==> config.mk <==
export PLATFORM = asap7
export DESIGN_NAME = game_round_scheduler
export DESIGN_NICKNAME = d
export VERILOG_FILES = /design/src/rtl/game_round_scheduler.sv
export SDC_FILE = /design/constraint.sdc
export NUM_CORES = 1
export LEC_CHECK = 0
export ABC_AREA = 1
export BUFFER_PORTS_ARGS = -buffer_cell BUFx2_ASAP7_75t_R
export CELL_PAD_IN_SITES_DETAIL_PLACEMENT = 1
export CELL_PAD_IN_SITES_GLOBAL_PLACEMENT = 1
export CORE_UTILIZATION = 47
export CORNER = WC
export DETAILED_ROUTE_END_ITERATION = 8
export PLACE_DENSITY_LB_ADDON = 0.1
export SKIP_CTS_REPAIR_TIMING = 1
export SLEW_MARGIN = 10
export SYNTH_ARGS = -nofsm -noshare
export SYNTH_HDL_FRONTEND = slang
export SYNTH_SLANG_ARGS = --single-unit
export TNS_END_PERCENT = 50
==> constraint.sdc <==
# times in ps, capacitances in fF
create_clock -name clk -period 1099 [get_ports clk]
set_input_delay 329.7 -clock clk [delete_from_list [all_inputs] [get_ports clk]]
set_output_delay 329.7 -clock clk [all_outputs]
set_load 5 [all_outputs]
==> src/rtl/game_round_scheduler.sv <==
// Match controller above the multi-mode game counter: loads the counter, round-robins its
// mode control between players A and B, scores WINNER/LOSER flags and declares a champion.
module game_round_scheduler #(
  parameter int unsigned COUNTER_SIZE = 4,
  parameter int unsigned TURN_LEN     = 4,
  parameter int unsigned SCORE_W      = 4
) (
  input  logic                    clk,
  input  logic                    rst_l,
  input  logic                    start,
  input  logic [COUNTER_SIZE-1:0] seed_value,
  input  logic                    a_req,
  input  logic                    b_req,
  input  logic [1:0]              a_mode,
  input  logic [1:0]              b_mode,
  output logic                    a_gnt,
  output logic                    b_gnt,
  output logic [1:0]              ctr_ctrl,
  output logic                    ctr_init,
  output logic [COUNTER_SIZE-1:0] ctr_load,
  input  logic                    ctr_winner,
  input  logic                    ctr_loser,
  input  logic                    ctr_gameover,
  output logic [SCORE_W-1:0]      a_score,
  output logic [SCORE_W-1:0]      b_score,
  output logic [1:0]              owner,
  output logic                    busy,
  output logic                    done,
  output logic [1:0]              champion
);

  localparam int unsigned CntW = (TURN_LEN > 1) ? $clog2(TURN_LEN) : 1;
  localparam logic [CntW-1:0] TurnLast = CntW'(TURN_LEN - 1);
  localparam logic [SCORE_W-1:0] ScoreMax = '1;

  localparam logic [1:0] OwnNone = 2'b00;
  localparam logic [1:0] OwnA    = 2'b01;
  localparam logic [1:0] OwnB    = 2'b10;
  localparam logic [1:0] OwnTie  = 2'b11;

  typedef enum logic [2:0] {StIdle, StLoad, StArb, StTurn, StOver} state_e;

  state_e                  state_q, state_d;
  logic [CntW-1:0]         cnt_q, cnt_d;
  logic                    rr_b_q, rr_b_d;  // round-robin pointer: 0 favours A, 1 favours B
  logic                    a_gnt_q, a_gnt_d;
  logic                    b_gnt_q, b_gnt_d;
  logic [1:0]              ctrl_q, ctrl_d;
  logic                    init_q, init_d;
  logic [COUNTER_SIZE-1:0] load_q, load_d;
  logic [SCORE_W-1:0]      a_score_q, a_score_d;
  logic [SCORE_W-1:0]      b_score_q, b_score_d;
  logic [1:0]              owner_q, owner_d;
  logic                    busy_q, busy_d;
  logic                    done_q, done_d;
  logic [1:0]              champ_q, champ_d;

  logic               credit_a, credit_b;
  logic [SCORE_W-1:0] a_sc_next, b_sc_next;
  logic               match_end;
  logic               grant_a, grant_b;

  // WINNER credits the turn holder, LOSER credits the opponent; no holder means no credit.
  always_comb begin
    credit_a = ((owner_q == OwnA) && ctr_winner) || ((owner_q == OwnB) && ctr_loser);
    credit_b = ((owner_q == OwnB) && ctr_winner) || ((owner_q == OwnA) && ctr_loser);
    a_sc_next = (credit_a && (a_score_q != ScoreMax)) ? a_score_q + SCORE_W'(1) : a_score_q;
    b_sc_next = (credit_b && (b_score_q != ScoreMax)) ? b_score_q + SCORE_W'(1) : b_score_q;
    match_end = ctr_gameover || (a_sc_next == ScoreMax) || (b_sc_next == ScoreMax);
    grant_a   = a_req && (!b_req || !rr_b_q);
    grant_b   = b_req && (!a_req || rr_b_q);
  end

  always_comb begin
    state_d   = state_q;
    cnt_d     = cnt_q;
    rr_b_d    = rr_b_q;
    a_gnt_d   = 1'b0;
    b_gnt_d   = 1'b0;
    ctrl_d    = ctrl_q;
    init_d    = 1'b0;
    load_d    = load_q;
    a_score_d = a_score_q;
    b_score_d = b_score_q;
    owner_d   = owner_q;
    busy_d    = busy_q;
    done_d    = 1'b0;
    champ_d   = champ_q;

    unique case (state_q)
      StIdle, StOver: begin
        if (start) begin
          state_d   = StLoad;
          init_d    = 1'b1;
          load_d    = seed_value;
          a_score_d = '0;
          b_score_d = '0;
          owner_d   = OwnNone;
          champ_d   = OwnNone;
          busy_d    = 1'b1;
        end
      end

      StLoad: state_d = StArb;

      StArb, StTurn: begin
        a_score_d = a_sc_next;
        b_score_d = b_sc_next;
        if (match_end) begin
          // End of match wins over any grant or turn bookkeeping this cycle.
          state_d = StOver;
          busy_d  = 1'b0;
          done_d  = 1'b1;
          if (a_sc_next > b_sc_next) begin
            champ_d = OwnA;
          end else if (b_sc_next > a_sc_next) begin
            champ_d = OwnB;
          end else begin
            champ_d = OwnTie;
          end
        end else if (state_q == StArb) begin
          if (a_req && b_req) begin
            rr_b_d = ~rr_b_q;
          end
          if (grant_a) begin
            a_gnt_d = 1'b1;
            ctrl_d  = a_mode;
            owner_d = OwnA;
          end else if (grant_b) begin
            b_gnt_d = 1'b1;
            ctrl_d  = b_mode;
            owner_d = OwnB;
          end
          if (grant_a || grant_b) begin
            cnt_d   = TurnLast;
            state_d = StTurn;
          end
        end else begin
          if (cnt_q == '0) begin
            state_d = StArb;
          end else begin
            cnt_d = cnt_q - CntW'(1);
          end
        end
      end

      default: state_d = StIdle;
    endcase
  end

  always_ff @(posedge clk) begin
    if (!rst_l) begin
      state_q   <= StIdle;
      cnt_q     <= '0;
      rr_b_q    <= 1'b0;
      a_gnt_q   <= 1'b0;
      b_gnt_q   <= 1'b0;
      ctrl_q    <= '0;
      init_q    <= 1'b0;
      load_q    <= '0;
      a_score_q <= '0;
      b_score_q <= '0;
      owner_q   <= OwnNone;
      busy_q    <= 1'b0;
      done_q    <= 1'b0;
      champ_q   <= OwnNone;
    end else begin
      state_q   <= state_d;
      cnt_q     <= cnt_d;
      rr_b_q    <= rr_b_d;
      a_gnt_q   <= a_gnt_d;
      b_gnt_q   <= b_gnt_d;
      ctrl_q    <= ctrl_d;
      init_q    <= init_d;
      load_q    <= load_d;
      a_score_q <= a_score_d;
      b_score_q <= b_score_d;
      owner_q   <= owner_d;
      busy_q    <= busy_d;
      done_q    <= done_d;
      champ_q   <= champ_d;
    end
  end

  assign a_gnt    = a_gnt_q;
  assign b_gnt    = b_gnt_q;
  assign ctr_ctrl = ctrl_q;
  assign ctr_init = init_q;
  assign ctr_load = load_q;
  assign a_score  = a_score_q;
  assign b_score  = b_score_q;
  assign owner    = owner_q;
  assign busy     = busy_q;
  assign done     = done_q;
  assign champion = champ_q;

endmodule

---- Word-level counts from Yosys, hierarchy flattened ----
Cells that the tools add are included.
word-level totals
  register bits ........................... 29
  output and inout port bits .............. 23
  word-level logic and storage cells ...... 113
  input bits .............................. 16
cells by class
  reduce and logical (&&, ||, !) cells .... 37
  bitwise operators ....................... 5
  equality and inequality tests ........... 19
  add/sub/neg operators ................... 3
  order comparisons ....................... 2
  multiplexer cells ....................... 33
operator list
  kind                                                 count
  2-to-1 mux 2 bit                                     12
  != test 4 bit, second input constant                 4
  one-hot mux 4 bit (2 select lines)                   2
  2-to-1 mux 3 bit                                     5
  2-to-1 mux 4 bit                                     3
  AND reduction 4 bit                                  3
  != test 2 bit, second input constant                 5
  logical AND 1 bit                                    9
  one-hot mux 3 bit (3 select lines)                   1
  adder 4 x 1 -> 4 bit, second input constant          2
  equality test 4 bit, second input constant           2
  > comparator 4 bit                                   2
  one-hot mux 2 bit (2 select lines)                   2
  AND reduction 2 bit                                  4
  logical OR 1 bit                                     7
  2-to-1 mux 1 bit                                     7
  equality test 3 x 2 -> 1 bit, second input constant  2
  AND reduction 3 bit                                  2
  inverter 1 bit                                       5
  AND reduction 5 bit                                  1
  OR reduction 5 bit                                   1
  nonzero test 2 bit                                   2
  OR reduction 2 bit                                   2
  OR reduction 4 bit                                   1
  other kinds (11)                                     13

---- Logic depth before layout (Yosys ltp) ----
Gate-level depths: netlist of run 1.
  depth after elaboration ................. 10
  gate-level depth with buffers ........... 12
  gate-level depth less buffers ........... 12

---- Least setup slack after synthesis of run 1 ----
No wires, ideal clock.
  path type ............................... input-to-reg
  from .................................... input port ctr_loser
  to ...................................... register champ_q[0], in the netlist champion[0]
  slack ................................... 419.5 ps
  data required time ...................... 1069.1 ps
  library setup time ...................... 29.9 ps
  arrival ................................. 649.5 ps
  stages on the path ...................... 10
  path through ............................ NAND3x1 -> NAND2x2 -> INVx3 -> OAI21x1 -> NAND2x1 -> AOI21x1 -> AOI21x1 -> AND2x4 -> OAI21x1 -> NAND2x2
between the ends
  longest elaborated chain between the ends .. 9
  elaborated cells on any way between the ends .. 20
ends and longest elaborated chain
  element                                                                    RTL line  RTL
  from (decl)                                                                22        input logic ctr_loser,
  logical AND 1 bit (on tied branches)                                       66, 65
  logical OR 1 bit (on tied branches)                                        66, 65
  logical AND 1 bit (on tied branches)                                       68, 67
  2-to-1 mux 4 bit (on tied branches)                                        68, 67
  > comparator 4 bit or equality test 4 bit (tied branches)                  116, 69
  2-to-1 mux 1 bit or logical OR 1 bit (tied branches)                       116, 69
  2-to-1 mux 2 bit or logical OR 1 bit (tied branches)                       114, 69
  2-to-1 mux 2 bit or != test 2 bit (tied branches)                          -
  one-hot mux 2 bit (2 select lines) or AND reduction 3 bit (tied branches)  -
  to (signal assigned)                                                       166       champ_q <= OwnNone;
  to (signal assigned)                                                       181       champ_q <= champ_d;
  to (decl)                                                                  56        logic [1:0] champ_q, champ_d;
Parallel ways exist; a longest one is shown, timed or not. The select of a mux whose other input is x is not followed.
A chain may end at the register's enable or synchronous reset.

---- Worst setup path in the final report of run 1 ----
Ends and elaborated chain as after synthesis.

==> flow_metrics.py, run 1 <==
metrics = {
    "die": {
        "dieArea_um2": 98.8,
        "starting_density_of_the_core_pct": 48.0,
        "core_area_um2": 61.7,
        "chipWidth_um": 9.94,
        "fp.dieH_um": 9.94,
        "io-pin-count": 39,
        "std_cell_rows": 29,
    },
    "place": {
        "numPlacedInstances": 342,
        "routabilityCongestion": 0.534,
        "numPortBuffers": 38,
        "final_hpwl_from_detailed_placement_um": 474,
        "post-place-ws_ps": 361,
    },
    "layout": {
        "final_non_filler_cells": 350,
        "layout.filler_cells": 502,
        "area_growth_syn_to_layout_pct": 16.2,
        "layout.nets": 307,
        "post_route_cells_drive_above_1_share_pct": 34.9,
        "diodes": 0,
    },
    "sta": {
        "max_freq_mhz": 1530,
        "grt_setup_unrepaired": "false",
        "hold_violations": 0,
        "worst_hold_slack_ps": 91.7,
        "max_slew_margin_pct": 35.9,
        "skew_ps": 7.09,
        "final.setup.worst_slack_ps": 444,
        "timing_worst_slew_pin_value_ps": 205,
        "setup_viol": 0,
        "finalCriticalPeriod_ps": 655,
        "final-max-slew-violation-count": 0,
        "fin_tns_setup_ps": 0,
        "final_min_period_over_clock_period_pct": 59.6,
    },
    "routing": {
        "m4WireLength_um": 32,
        "m3WireLength_um": 300,
        "drt_drc_violations_left": 0,
        "route.vias.total": 2093,
        "detail_route.wirelength.m2_um": 232,
        "first_iter_violations": 16,
        "wire_per_inst_um": 1.66,
        "drt-vias-per-instance": 5.98,
        "detail_route.wirelength_um": 582,
        "routed_antenna_nets": 0,
        "detailedRoute.firstPassIterationCount": 3,
    },
    "flow_run": {
        "drv.max_cap_violation_count": 0,
    },
    "synthesis": {
        "library_cells_used_by_synthesis": 25,
        "post_synth_main_area_contributors": "DFFHQNx1_ASAP7_75t_R, NAND3x1_ASAP7_75t_R, AOI21x1_ASAP7_75t_R",
        "synth.largest_area_cell": "DFFHQNx1_ASAP7_75t_R",
        "synth.yosys.warnings": 1,
        "post-synth-top-area-fraction_pct": 28.5,
        "post_synthesis_sequential_area_ratio_pct": 28.5,
        "synthesis.area_per_instance_um2": 0.119,
        "postSynthCellCount": 250,
        "synth_fp_nets": 266,
        "syn_area_um2": 29.6,
        "post_synthesis_register_bit_count": 29,
    },
    "critical_path": {
        "crit_path_max_fanout": 8,
        "critPathLaunchType": "input pin",
        "criticalPathCategory": "in -> reg",
        "cp_data_required_time_ps": 1151,
        "worst-endpoint-arrival_ps": 707,
        "timing.critical_path.to_type": "register",
    },
    "pwr": {
        "ir_drop_mv": 0.432,
        "cellLeakagePower_nw": 440,
        "power_per_cell_area_nw_per_um2": 1660,
    },
    "grt": {
        "gr-usage-all-layers_pct": 7.75,
        "first_pass_grt_wire_length_um": 980,
        "first_global_vias": 2170,
        "grt_overflow": 0,
        "grt_start_max_net_pins": 21,
    },
    "clock_tree": {
        "worstSkewPairLatency_ps": 75,
        "cts_tree": "built",
        "ctsHtreeMaxLevel": 2,
        "clk_pin_slew_worst_paths_ps": 45,
        "numCtsBuffers": 5,
        "clk_root_buffer_cell": "BUFx2_ASAP7_75t_R",
        "cts.path.max_buffers": 2,
        "count_of_clock_tree_sinks": 29,
    },
    "worst_hold_path": {
        "worstHoldPathType": "reg -> reg",
    },
    "status": {
        "run_status": "complete, no violations",
    },
}
==> kinds of logic (layout without fill, tap and decap cells) <==
logic type	Yosys count	after routing	share of synthesized area, %
simple gates	94	94	34.9
compound gates	63	63	23.7
buf+inv	58	100	9.64
flops	29	29	28.5
xor+xnor	6	6	3.25
==> cell usage in the layout (no fill, tap or decap), drive strengths merged <==
cell type and count:
XNOR2 1, AO21 10, DFFHQN 29, OAI21 16, AOI21 20, OAI22 2
NAND3 20, AND3 7, NOR2 16, AND4 1, AND2 20, AOI211 1
BUF 45, INV 55, OR3 3, XOR2 5, NAND2 27, OA21 11
AO32 3
==> Yosys cell counts <==
| cell | number |
|---|---|
| AND2x2_ASAP7_75t_R | 19 |
| AND2x4_ASAP7_75t_R | 1 |
| AND3x1_ASAP7_75t_R | 7 |
| AND4x1_ASAP7_75t_R | 1 |
| AO21x1_ASAP7_75t_R | 10 |
| AO32x1_ASAP7_75t_R | 3 |
| AOI211x1_ASAP7_75t_R | 1 |
| AOI21x1_ASAP7_75t_R | 20 |
| BUFx2_ASAP7_75t_R | 4 |
| DFFHQNx1_ASAP7_75t_R | 29 |
| INVx1_ASAP7_75t_R | 44 |
| INVx2_ASAP7_75t_R | 6 |
| INVx3_ASAP7_75t_R | 4 |
| NAND2x1_ASAP7_75t_R | 22 |
| NAND2x2_ASAP7_75t_R | 5 |
| NAND3x1_ASAP7_75t_R | 19 |
| NAND3x2_ASAP7_75t_R | 1 |
| NOR2x1_ASAP7_75t_R | 13 |
| NOR2x2_ASAP7_75t_R | 3 |
| OA21x2_ASAP7_75t_R | 11 |
| OAI21x1_ASAP7_75t_R | 16 |
| OAI22x1_ASAP7_75t_R | 2 |
| OR3x1_ASAP7_75t_R | 3 |
| XNOR2x2_ASAP7_75t_R | 1 |
| XOR2x2_ASAP7_75t_R | 5 |
==> report_power, final <==
group          total [mW]  internal (mW)  switching (mW)  leakage [nW]
Sequential         0.0272         0.0263        0.000824          75.3
Combinational      0.0149        0.00518         0.00936           356
Clock              0.0149        0.00591         0.00896          8.60
==> worst paths after layout <==
kind / from / to / slack [ps] / cells after the start
min reg2reg: busy / busy / 92 / 1
min: busy / busy / 92 / 1
max: ctr_loser / champion[0] / 444 / 11
max reg2reg: a_score[0] / owner[1] / 565 / 10
==> flip-flops by register name (all words and copies together) (netlist names), 2 cells and up <==
signal and count:
champion 2, b_score 4, owner 2, a_score 4, state_q 3, ctr_load 4
cnt_q 2, ctr_ctrl 2
==> critical path, stage by stage <==
cell,delay [ps]
BUFx2_ASAP7_75t_R,29
NAND3x1_ASAP7_75t_R,35
NAND2x2_ASAP7_75t_R,42
INVx3_ASAP7_75t_R,21
OAI21x1_ASAP7_75t_R,17
NAND2x1_ASAP7_75t_R,33
AOI21x1_ASAP7_75t_R,43
AOI21x1_ASAP7_75t_R,66
AND2x4_ASAP7_75t_R,50
OAI21x1_ASAP7_75t_R,22
NAND2x2_ASAP7_75t_R,17
==> stage by stage <==
step                      total power, mW  instance area, µm²  utilization (%)
after floorplan                    0.0400                29.6                -
after global placement             0.0432                33.8             54.8
after detailed placement           0.0433                33.8             54.8
after CTS                          0.0574                34.4             55.8
after global routing               0.0589                34.4             55.8
final                              0.0570                34.4             55.8
==> layer usage <==
metal	vias up	GRT usage (%)	part of all wire, %
M6	0	0	0
M4	30	2.48	5.5
M1	876	-	-
M2	1116	16.7	40
M3	71	16.3	52
M5	0	1.94	2.9
M7	-	0	0
==> area by class of cell <==
cell class | instances | area, µm² | area share (%)
inverters | 54 | 2.57 | 7.45
flip-flops and latches | 29 | 8.46 | 24.6
clock buffers | 7 | 0.554 | 1.61
multi-input cells | 163 | 18.3 | 53.2
well taps | 58 | 1.69 | 4.91
repair buffers | 38 | 2.77 | 8.04
clock inverters | 1 | 0.0729 | 0.212
Power figures use the tool's default switching activity.
==> run 2, diff against run 1 <==
--- a/config.mk
+++ b/config.mk
@@ -5,11 +5,11 @@
 export SDC_FILE = /design/constraint.sdc
 export NUM_CORES = 1
 export LEC_CHECK = 0
-export ABC_AREA = 1
+export ABC_AREA = 0
 export BUFFER_PORTS_ARGS = -buffer_cell BUFx2_ASAP7_75t_R
 export CELL_PAD_IN_SITES_DETAIL_PLACEMENT = 1
 export CELL_PAD_IN_SITES_GLOBAL_PLACEMENT = 1
-export CORE_UTILIZATION = 47
+export CORE_UTILIZATION = 43
 export CORNER = WC
 export DETAILED_ROUTE_END_ITERATION = 8
 export PLACE_DENSITY_LB_ADDON = 0.1
==> constraint.sdc (replaced) <==
# times in ps, capacitances in fF
create_clock -name clk -period 620 [get_ports clk]
set_input_delay 186 -clock clk [delete_from_list [all_inputs] [get_ports clk]]
set_output_delay 186 -clock clk [all_outputs]
set_load 5 [all_outputs]
==> run 2 against run 1 <==
  * Critical path depth is 9 lower
  * Non-clock buffer count is the same
  * Sequential cell count did not move
  * Cell count decreased by 13%
  * Synthesized cell count decreased by 13%
  * Sequential share of layout area grew 3.9 points
==> flow_metrics.py, run 2 <==
metrics = {
    "status": {
        "run_status": "complete, no violations",
    },
    "sta": {
        "setup_viol": 0,
        "max_slew_margin_pct": 57.4,
        "finalCriticalPeriod_ps": 473,
        "final.setup.worst_slack_ps": 147,
        "final-max-slew-violation-count": 0,
        "hold_violations": 0,
        "max_freq_mhz": 2110,
        "skew_ps": 8.21,
        "timing_worst_slew_pin_value_ps": 136,
        "final_min_period_over_clock_period_pct": 76.4,
        "fin_tns_setup_ps": 0,
        "grt_setup_unrepaired": "false",
    },
    "pwr": {
        "power_per_cell_area_nw_per_um2": 3110,
        "seq_power_share_pct": 51.4,
        "switching_share_pct": 29.6,
        "power_switching_uw": 27.3,
        "power_frac_comb_pct": 20.4,
        "p_clk_share_pct": 28.1,
        "intPower_uw": 64.7,
        "ir_drop_mv": 0.686,
        "post-layout-total-power_uw": 92.4,
        "cellLeakagePower_nw": 397,
    },
    "layout": {
        "area_growth_syn_to_layout_pct": 14.9,
        "layout.filler_cells": 454,
        "most-common-layout-cells": "BUFx2_ASAP7_75t_R, INVx1_ASAP7_75t_R, DFFHQNx1_ASAP7_75t_R, AO21x1_ASAP7_75t_R, AND3x1_ASAP7_75t_R",
        "layout.nets": 264,
        "diodes": 0,
        "post_route_cells_drive_above_1_share_pct": 42.2,
        "fin_area_um2": 29.7,
        "mostFrequentLayoutCell": "BUFx2_ASAP7_75t_R",
        "final_non_filler_cells": 305,
    },
    "clock_tree": {
        "cts_tree": "built",
        "clk_root_buffer_cell": "BUFx2_ASAP7_75t_R",
        "count_of_clock_tree_sinks": 29,
        "numCtsBuffers": 5,
        "ctsHtreeMaxLevel": 2,
        "worstSkewPairLatency_ps": 75,
        "cts.path.max_buffers": 2,
        "clk_pin_slew_worst_paths_ps": 47,
    },
    "synthesis": {
        "ys_async_sr_fraction_pct": 0,
        "synth.most_common_cell": "INVx1_ASAP7_75t_R",
        "synth.largest_area_cell": "DFFHQNx1_ASAP7_75t_R",
        "post-synth-top-area-fraction_pct": 32.7,
        "synth_fp_nets": 234,
        "post_synthesis_register_bit_count": 29,
        "post_synth_main_area_contributors": "DFFHQNx1_ASAP7_75t_R, AO21x1_ASAP7_75t_R, OA211x2_ASAP7_75t_R",
        "post_synthesis_sequential_area_ratio_pct": 32.7,
        "synthesis.area_per_instance_um2": 0.119,
        "library_cells_used_by_synthesis": 33,
        "synth.cells.most_frequent": "INVx1_ASAP7_75t_R, DFFHQNx1_ASAP7_75t_R, AO21x1_ASAP7_75t_R",
        "postSynthCellCount": 218,
        "syn_area_um2": 25.9,
        "synth_ff_type": "DFFHQNx1_ASAP7_75t_R",
        "synth.yosys.warnings": 1,
    },
    "routing": {
        "m4WireLength_um": 35,
        "detail_route.wirelength.m2_um": 228,
        "m3WireLength_um": 229,
        "first_iter_violations": 38,
        "detailedRoute.firstPassIterationCount": 2,
        "wire_per_inst_um": 1.70,
        "route.vias.total": 2005,
        "drt-vias-per-instance": 6.57,
        "drt_drc_violations_left": 0,
        "routed_antenna_nets": 0,
        "detail_route.wirelength_um": 517,
        "highest-signal-layer": "M5",
    },
    "die": {
        "chipWidth_um": 9.76,
        "fp.dieH_um": 9.76,
        "std_cell_rows": 28,
        "dieArea_um2": 95.2,
        "io-pin-count": 39,
        "core_area_um2": 58.4,
        "starting_density_of_the_core_pct": 44.3,
    },
    "flow_run": {
        "drv.max_cap_violation_count": 0,
    },
    "place": {
        "place_area_um2": 29.1,
        "routabilityCongestion": 0.511,
        "post-place-ws_ps": 65.9,
        "final_hpwl_from_detailed_placement_um": 388,
        "numPlacedInstances": 297,
        "numPortBuffers": 38,
    },
    "critical_path": {
        "crit_path_max_fanout": 7,
        "critPathLaunchType": "register",
        "timing.critical_path.to_type": "output port",
        "criticalPathCategory": "reg -> out",
        "cp_data_required_time_ps": 434,
        "worst-endpoint-arrival_ps": 287,
    },
    "worst_hold_path": {
        "worstHoldPathType": "reg -> reg",
    },
    "grt": {
        "grt_start_max_net_pins": 27,
        "gr-usage-all-layers_pct": 6.85,
        "first_global_vias": 1939,
        "grt_overflow": 0,
        "first_pass_grt_wire_length_um": 863,
    },
}
run 2: worst paths after layout:
path                    from  depth (start not counted)          end  slack, ps
setup / recovery  b_score[0]                          2   b_score[0]        147
hold / removal    state_q[2]                          1   state_q[1]         96
setup reg to reg    owner[1]                          7  champion[1]        155
hold reg to reg   state_q[2]                          1   state_q[1]         96
run 2: through the flow:
step | hold WS [ps] | utilization (%)
finish | 95.9 | 50.9
global route | 101 | 50.9
CTS | 95.9 | 50.9
detailed placement | 97.2 | 49.9
global placement | 96.0 | 49.9
floorplan | 92.4 | -
run 2: power by group through the flow:
stage	registers, mW	logic, mW	clock network [mW]
CTS	0.0475	0.0190	0.0268
detailed placement	0.0494	0.0190	0
global placement	0.0494	0.0189	0
global route	0.0476	0.0199	0.0279
finish	0.0475	0.0189	0.0260
floorplan	0.0492	0.0160	0
run 2: routing by layer:
| metal | GRT usage [%] | vias to the layer above |
|---|---|---|
| M1 | - | 805 |
| M2 | 15.1 | 1082 |
| M3 | 13.0 | 88 |
| M4 | 2.74 | 30 |
| M5 | 2.59 | 0 |
| M6 | 0 | 0 |
| M7 | 0 | - |
run 2: cell type report:
type / instances / area (µm²) / area share [%]
well taps: 56 / 1.63 / 5.49
flip-flops and latches: 29 / 8.46 / 28.4
clock buffers: 7 / 0.554 / 1.86
repair buffers: 38 / 2.77 / 9.31
clock inverters: 1 / 0.0729 / 0.245
inverters: 35 / 1.63 / 5.49
multi-input cells: 139 / 14.6 / 49.2
run 2: kinds of logic (layout without fill, tap and decap cells):
family                     Yosys count  in the layout  share of synthesized area, %
buffers and inverters               50             81                          10.8
adders and majority gates            2              2                          1.01
DFF                                 29             29                          32.7
xor gates and xnor gates             1              1                         0.620
and+or+nand+nor                     76             76                          27.3
AOI/OAI and AO/OA                   60             60                          27.6
run 2: worst max-delay path, cell delays in order (launching register included):
cell and delay [ps]:
DFFHQNx1_ASAP7_75t_R 123, INVx1_ASAP7_75t_R 38, BUFx2_ASAP7_75t_R 51
==> run 3, diff against run 2 <==
--- a/config.mk
+++ b/config.mk
@@ -5,11 +5,11 @@
 export SDC_FILE = /design/constraint.sdc
 export NUM_CORES = 1
 export LEC_CHECK = 0
-export ABC_AREA = 0
+export ABC_AREA = 1
 export BUFFER_PORTS_ARGS = -buffer_cell BUFx2_ASAP7_75t_R
 export CELL_PAD_IN_SITES_DETAIL_PLACEMENT = 1
 export CELL_PAD_IN_SITES_GLOBAL_PLACEMENT = 1
-export CORE_UTILIZATION = 43
+export CORE_UTILIZATION = 40
 export CORNER = WC
 export DETAILED_ROUTE_END_ITERATION = 8
 export PLACE_DENSITY_LB_ADDON = 0.1
==> constraint.sdc (replaced) <==
# times in ps, capacitances in fF
create_clock -name clk -period 420 [get_ports clk]
set_input_delay 126 -clock clk [delete_from_list [all_inputs] [get_ports clk]]
set_output_delay 126 -clock clk [all_outputs]
set_load 5 [all_outputs]
==> run 3 against run 2 <==
  * Register-to-register slack worse by 200 ps
  * Non-clock buffer count is 52 higher
  * The run now ends with setup timing unresolved
  * Critical endpoint is now champion[0]
  * Via count is 17% higher
  * Count of clock-buffer cells in the layout stayed put
  * Global-route usage is 0.58 points higher
  * Worst setup slack worse by 190 ps
==> flow_metrics.py, run 3 (synthesized netlist as in run 1, its figures left out) <==
metrics = {
    "grt": {
        "first_pass_grt_wire_length_mm": 1.07,
        "grt_overflow": 0,
        "grt_start_max_net_pins": 16,
        "gr-usage-all-layers_pct": 7.42,
        "first_global_vias": 2406,
    },
    "routing": {
        "m4WireLength_um": 29,
        "m3WireLength_um": 311,
        "drt-vias-per-instance": 5.79,
        "detail_route.wirelength_um": 630,
        "wire_per_inst_um": 1.55,
        "first_iter_violations": 13,
        "highest-signal-layer": "M5",
        "route.vias.total": 2350,
        "drt_drc_violations_left": 0,
        "detailedRoute.firstPassIterationCount": 2,
        "detail_route.wirelength.m2_um": 273,
        "routed_antenna_nets": 0,
    },
    "sta": {
        "timing_worst_slew_pin_value_ps": 110,
        "worst_hold_slack_ps": 76.7,
        "skew_ps": 8.16,
        "setup_viol": 19,
        "final.setup.worst_slack_ps": -46.4,
        "finalCriticalPeriod_ps": 466,
        "max_freq_mhz": 2140,
        "max_slew_margin_pct": 65.8,
        "final_min_period_over_clock_period_pct": 111,
        "grt_setup_unrepaired": "true",
        "hold_violations": 0,
        "final-max-slew-violation-count": 0,
    },
    "layout": {
        "regArea_um2": 8.46,
        "layout.nets": 359,
        "post-route-util_pct": 55.6,
        "diodes": 0,
        "combined_area_of_the_multi_input_logic_cells_um2": 18.8,
        "layout.filler_cells": 577,
        "post_route_cells_drive_above_1_share_pct": 47.1,
        "mostFrequentLayoutCell": "BUFx2_ASAP7_75t_R",
        "most-common-layout-cells": "BUFx2_ASAP7_75t_R, INVx1_ASAP7_75t_R, DFFHQNx1_ASAP7_75t_R, AOI21x1_ASAP7_75t_R, NAND2x1_ASAP7_75t_R",
        "area_growth_syn_to_layout_pct": 34.0,
    },
    "worst_hold_path": {
        "worstHoldPathType": "in -> reg",
    },
    "critical_path": {
        "criticalPathCategory": "reg -> reg",
        "worst-endpoint-arrival_ps": 522,
        "cp_data_required_time_ps": 476,
        "critPathLaunchType": "register",
        "crit_path_frequent_cell": "NAND2x2_ASAP7_75t_R",
        "timing.critical_path.slowest_stage_cell": "DFFHQNx1_ASAP7_75t_R",
        "timing.critical_path.to_type": "register",
        "crit_path_cell_trace": "INVx3, NAND3x2, NAND2x2, INVx3, OAI21x1, NAND2x1, AOI21x1, BUFx6f, NAND2x2, NOR2x2, OAI21x1, NAND2x2",
        "worst_path_largest_cell_delay_ps": 115,
        "crit_path_max_fanout": 5,
    },
    "place": {
        "numPortBuffers": 38,
        "routabilityCongestion": 0.536,
        "final_hpwl_from_detailed_placement_um": 529,
    },
    "clock_tree": {
        "clk_pin_slew_worst_paths_ps": 52,
        "worstSkewPairLatency_ps": 77,
        "cts_tree": "built",
        "numCtsBuffers": 5,
        "ctsHtreeMaxLevel": 2,
        "count_of_clock_tree_sinks": 29,
        "cts.path.max_buffers": 2,
        "clk_root_buffer_cell": "BUFx2_ASAP7_75t_R",
    },
    "die": {
        "dieArea_um2": 113,
        "chipWidth_um": 10.6,
        "io-pin-count": 39,
        "starting_density_of_the_core_pct": 41.5,
        "core_area_um2": 71.4,
        "fp.dieH_um": 10.6,
        "std_cell_rows": 31,
    },
    "pwr": {
        "cellLeakagePower_nw": 577,
        "power_per_cell_area_nw_per_um2": 4330,
        "ir_drop_mv": 1.20,
        "post-layout-total-power_uw": 172,
    },
    "status": {
        "failed_checks": "setup timing",
        "run_status": "finished, violations left",
    },
    "flow_run": {
        "drv.max_cap_violation_count": 0,
    },
}
-- run 3: cell count changes in the layout (fill, tap and decap cells not counted), moves of 10 or more --
cell                 change
NAND2x1_ASAP7_75t_R     +13
BUFx3_ASAP7_75t_R       +18
OR3x1_ASAP7_75t_R       -10
NAND3x1_ASAP7_75t_R     +15
BUFx2_ASAP7_75t_R       +30
INVx1_ASAP7_75t_R       +10
AOI21x1_ASAP7_75t_R     +16
OAI21x1_ASAP7_75t_R     +14
OA211x2_ASAP7_75t_R     -12
-- run 3: routing by layer --
metal / up-vias / global-route usage (%)
M1: 978 / -
M2: 1281 / 16.2
M3: 66 / 15.3
M4: 25 / 2.54
M5: 0 / 1.89
M6: 0 / 0
M7: - / 0
-- run 3: cell type report --
| cell class | instances | share of cell area (%) |
|---|---|---|
| Multi-Input combinational cell | 163 | 47.4 |
| Sequential cell | 29 | 21.3 |
| Timing Repair Buffer | 90 | 17.7 |
| Inverter | 54 | 6.61 |
| Tap cell | 62 | 4.55 |
| Clock buffer | 7 | 2.31 |
| Clock inverter | 1 | 0.184 |
-- run 3: worst max-delay path: cells and delay by family, from the launching register on --
| family | cells | cell delay [ps] |
|---|---|---|
| DFF | 1 | 115 |
| buffers and inverters | 3 | 87 |
| AOI/OAI and AO/OA | 3 | 82 |
| and+or+nand+nor | 6 | 156 |
-- run 3: report_power, final --
group | leakage [nW] | switching (mW) | internal, mW
registers | 75.3 | 0.00198 | 0.0689
clock network | 17.6 | 0.0253 | 0.0323
logic | 484 | 0.0259 | 0.0169
total | 577 | 0.0532 | 0.118
-- run 3: stage by stage --
stage               TNS (ps)  std cells  setup WS [ps]  cell area, µm²
global route           -1011        406          -71.6            39.7
detailed placement     -1060        395          -79.8            37.6
floorplan               -741        250          -74.5            29.6
CTS                     -794        403          -57.6            38.6
global placement        -996        395          -75.5            37.6
finish                  -605        406          -46.4            39.7
-- run 3: path summary, 6_finish.rpt --
path / slack (ps) / from / end / depth (start not counted)
max: -46 / owner[0] / champion[0] / 12
min: 77 / b_req / b_gnt / 2
max reg2reg: -46 / owner[0] / champion[0] / 12
min reg2reg: 92 / busy / busy / 1
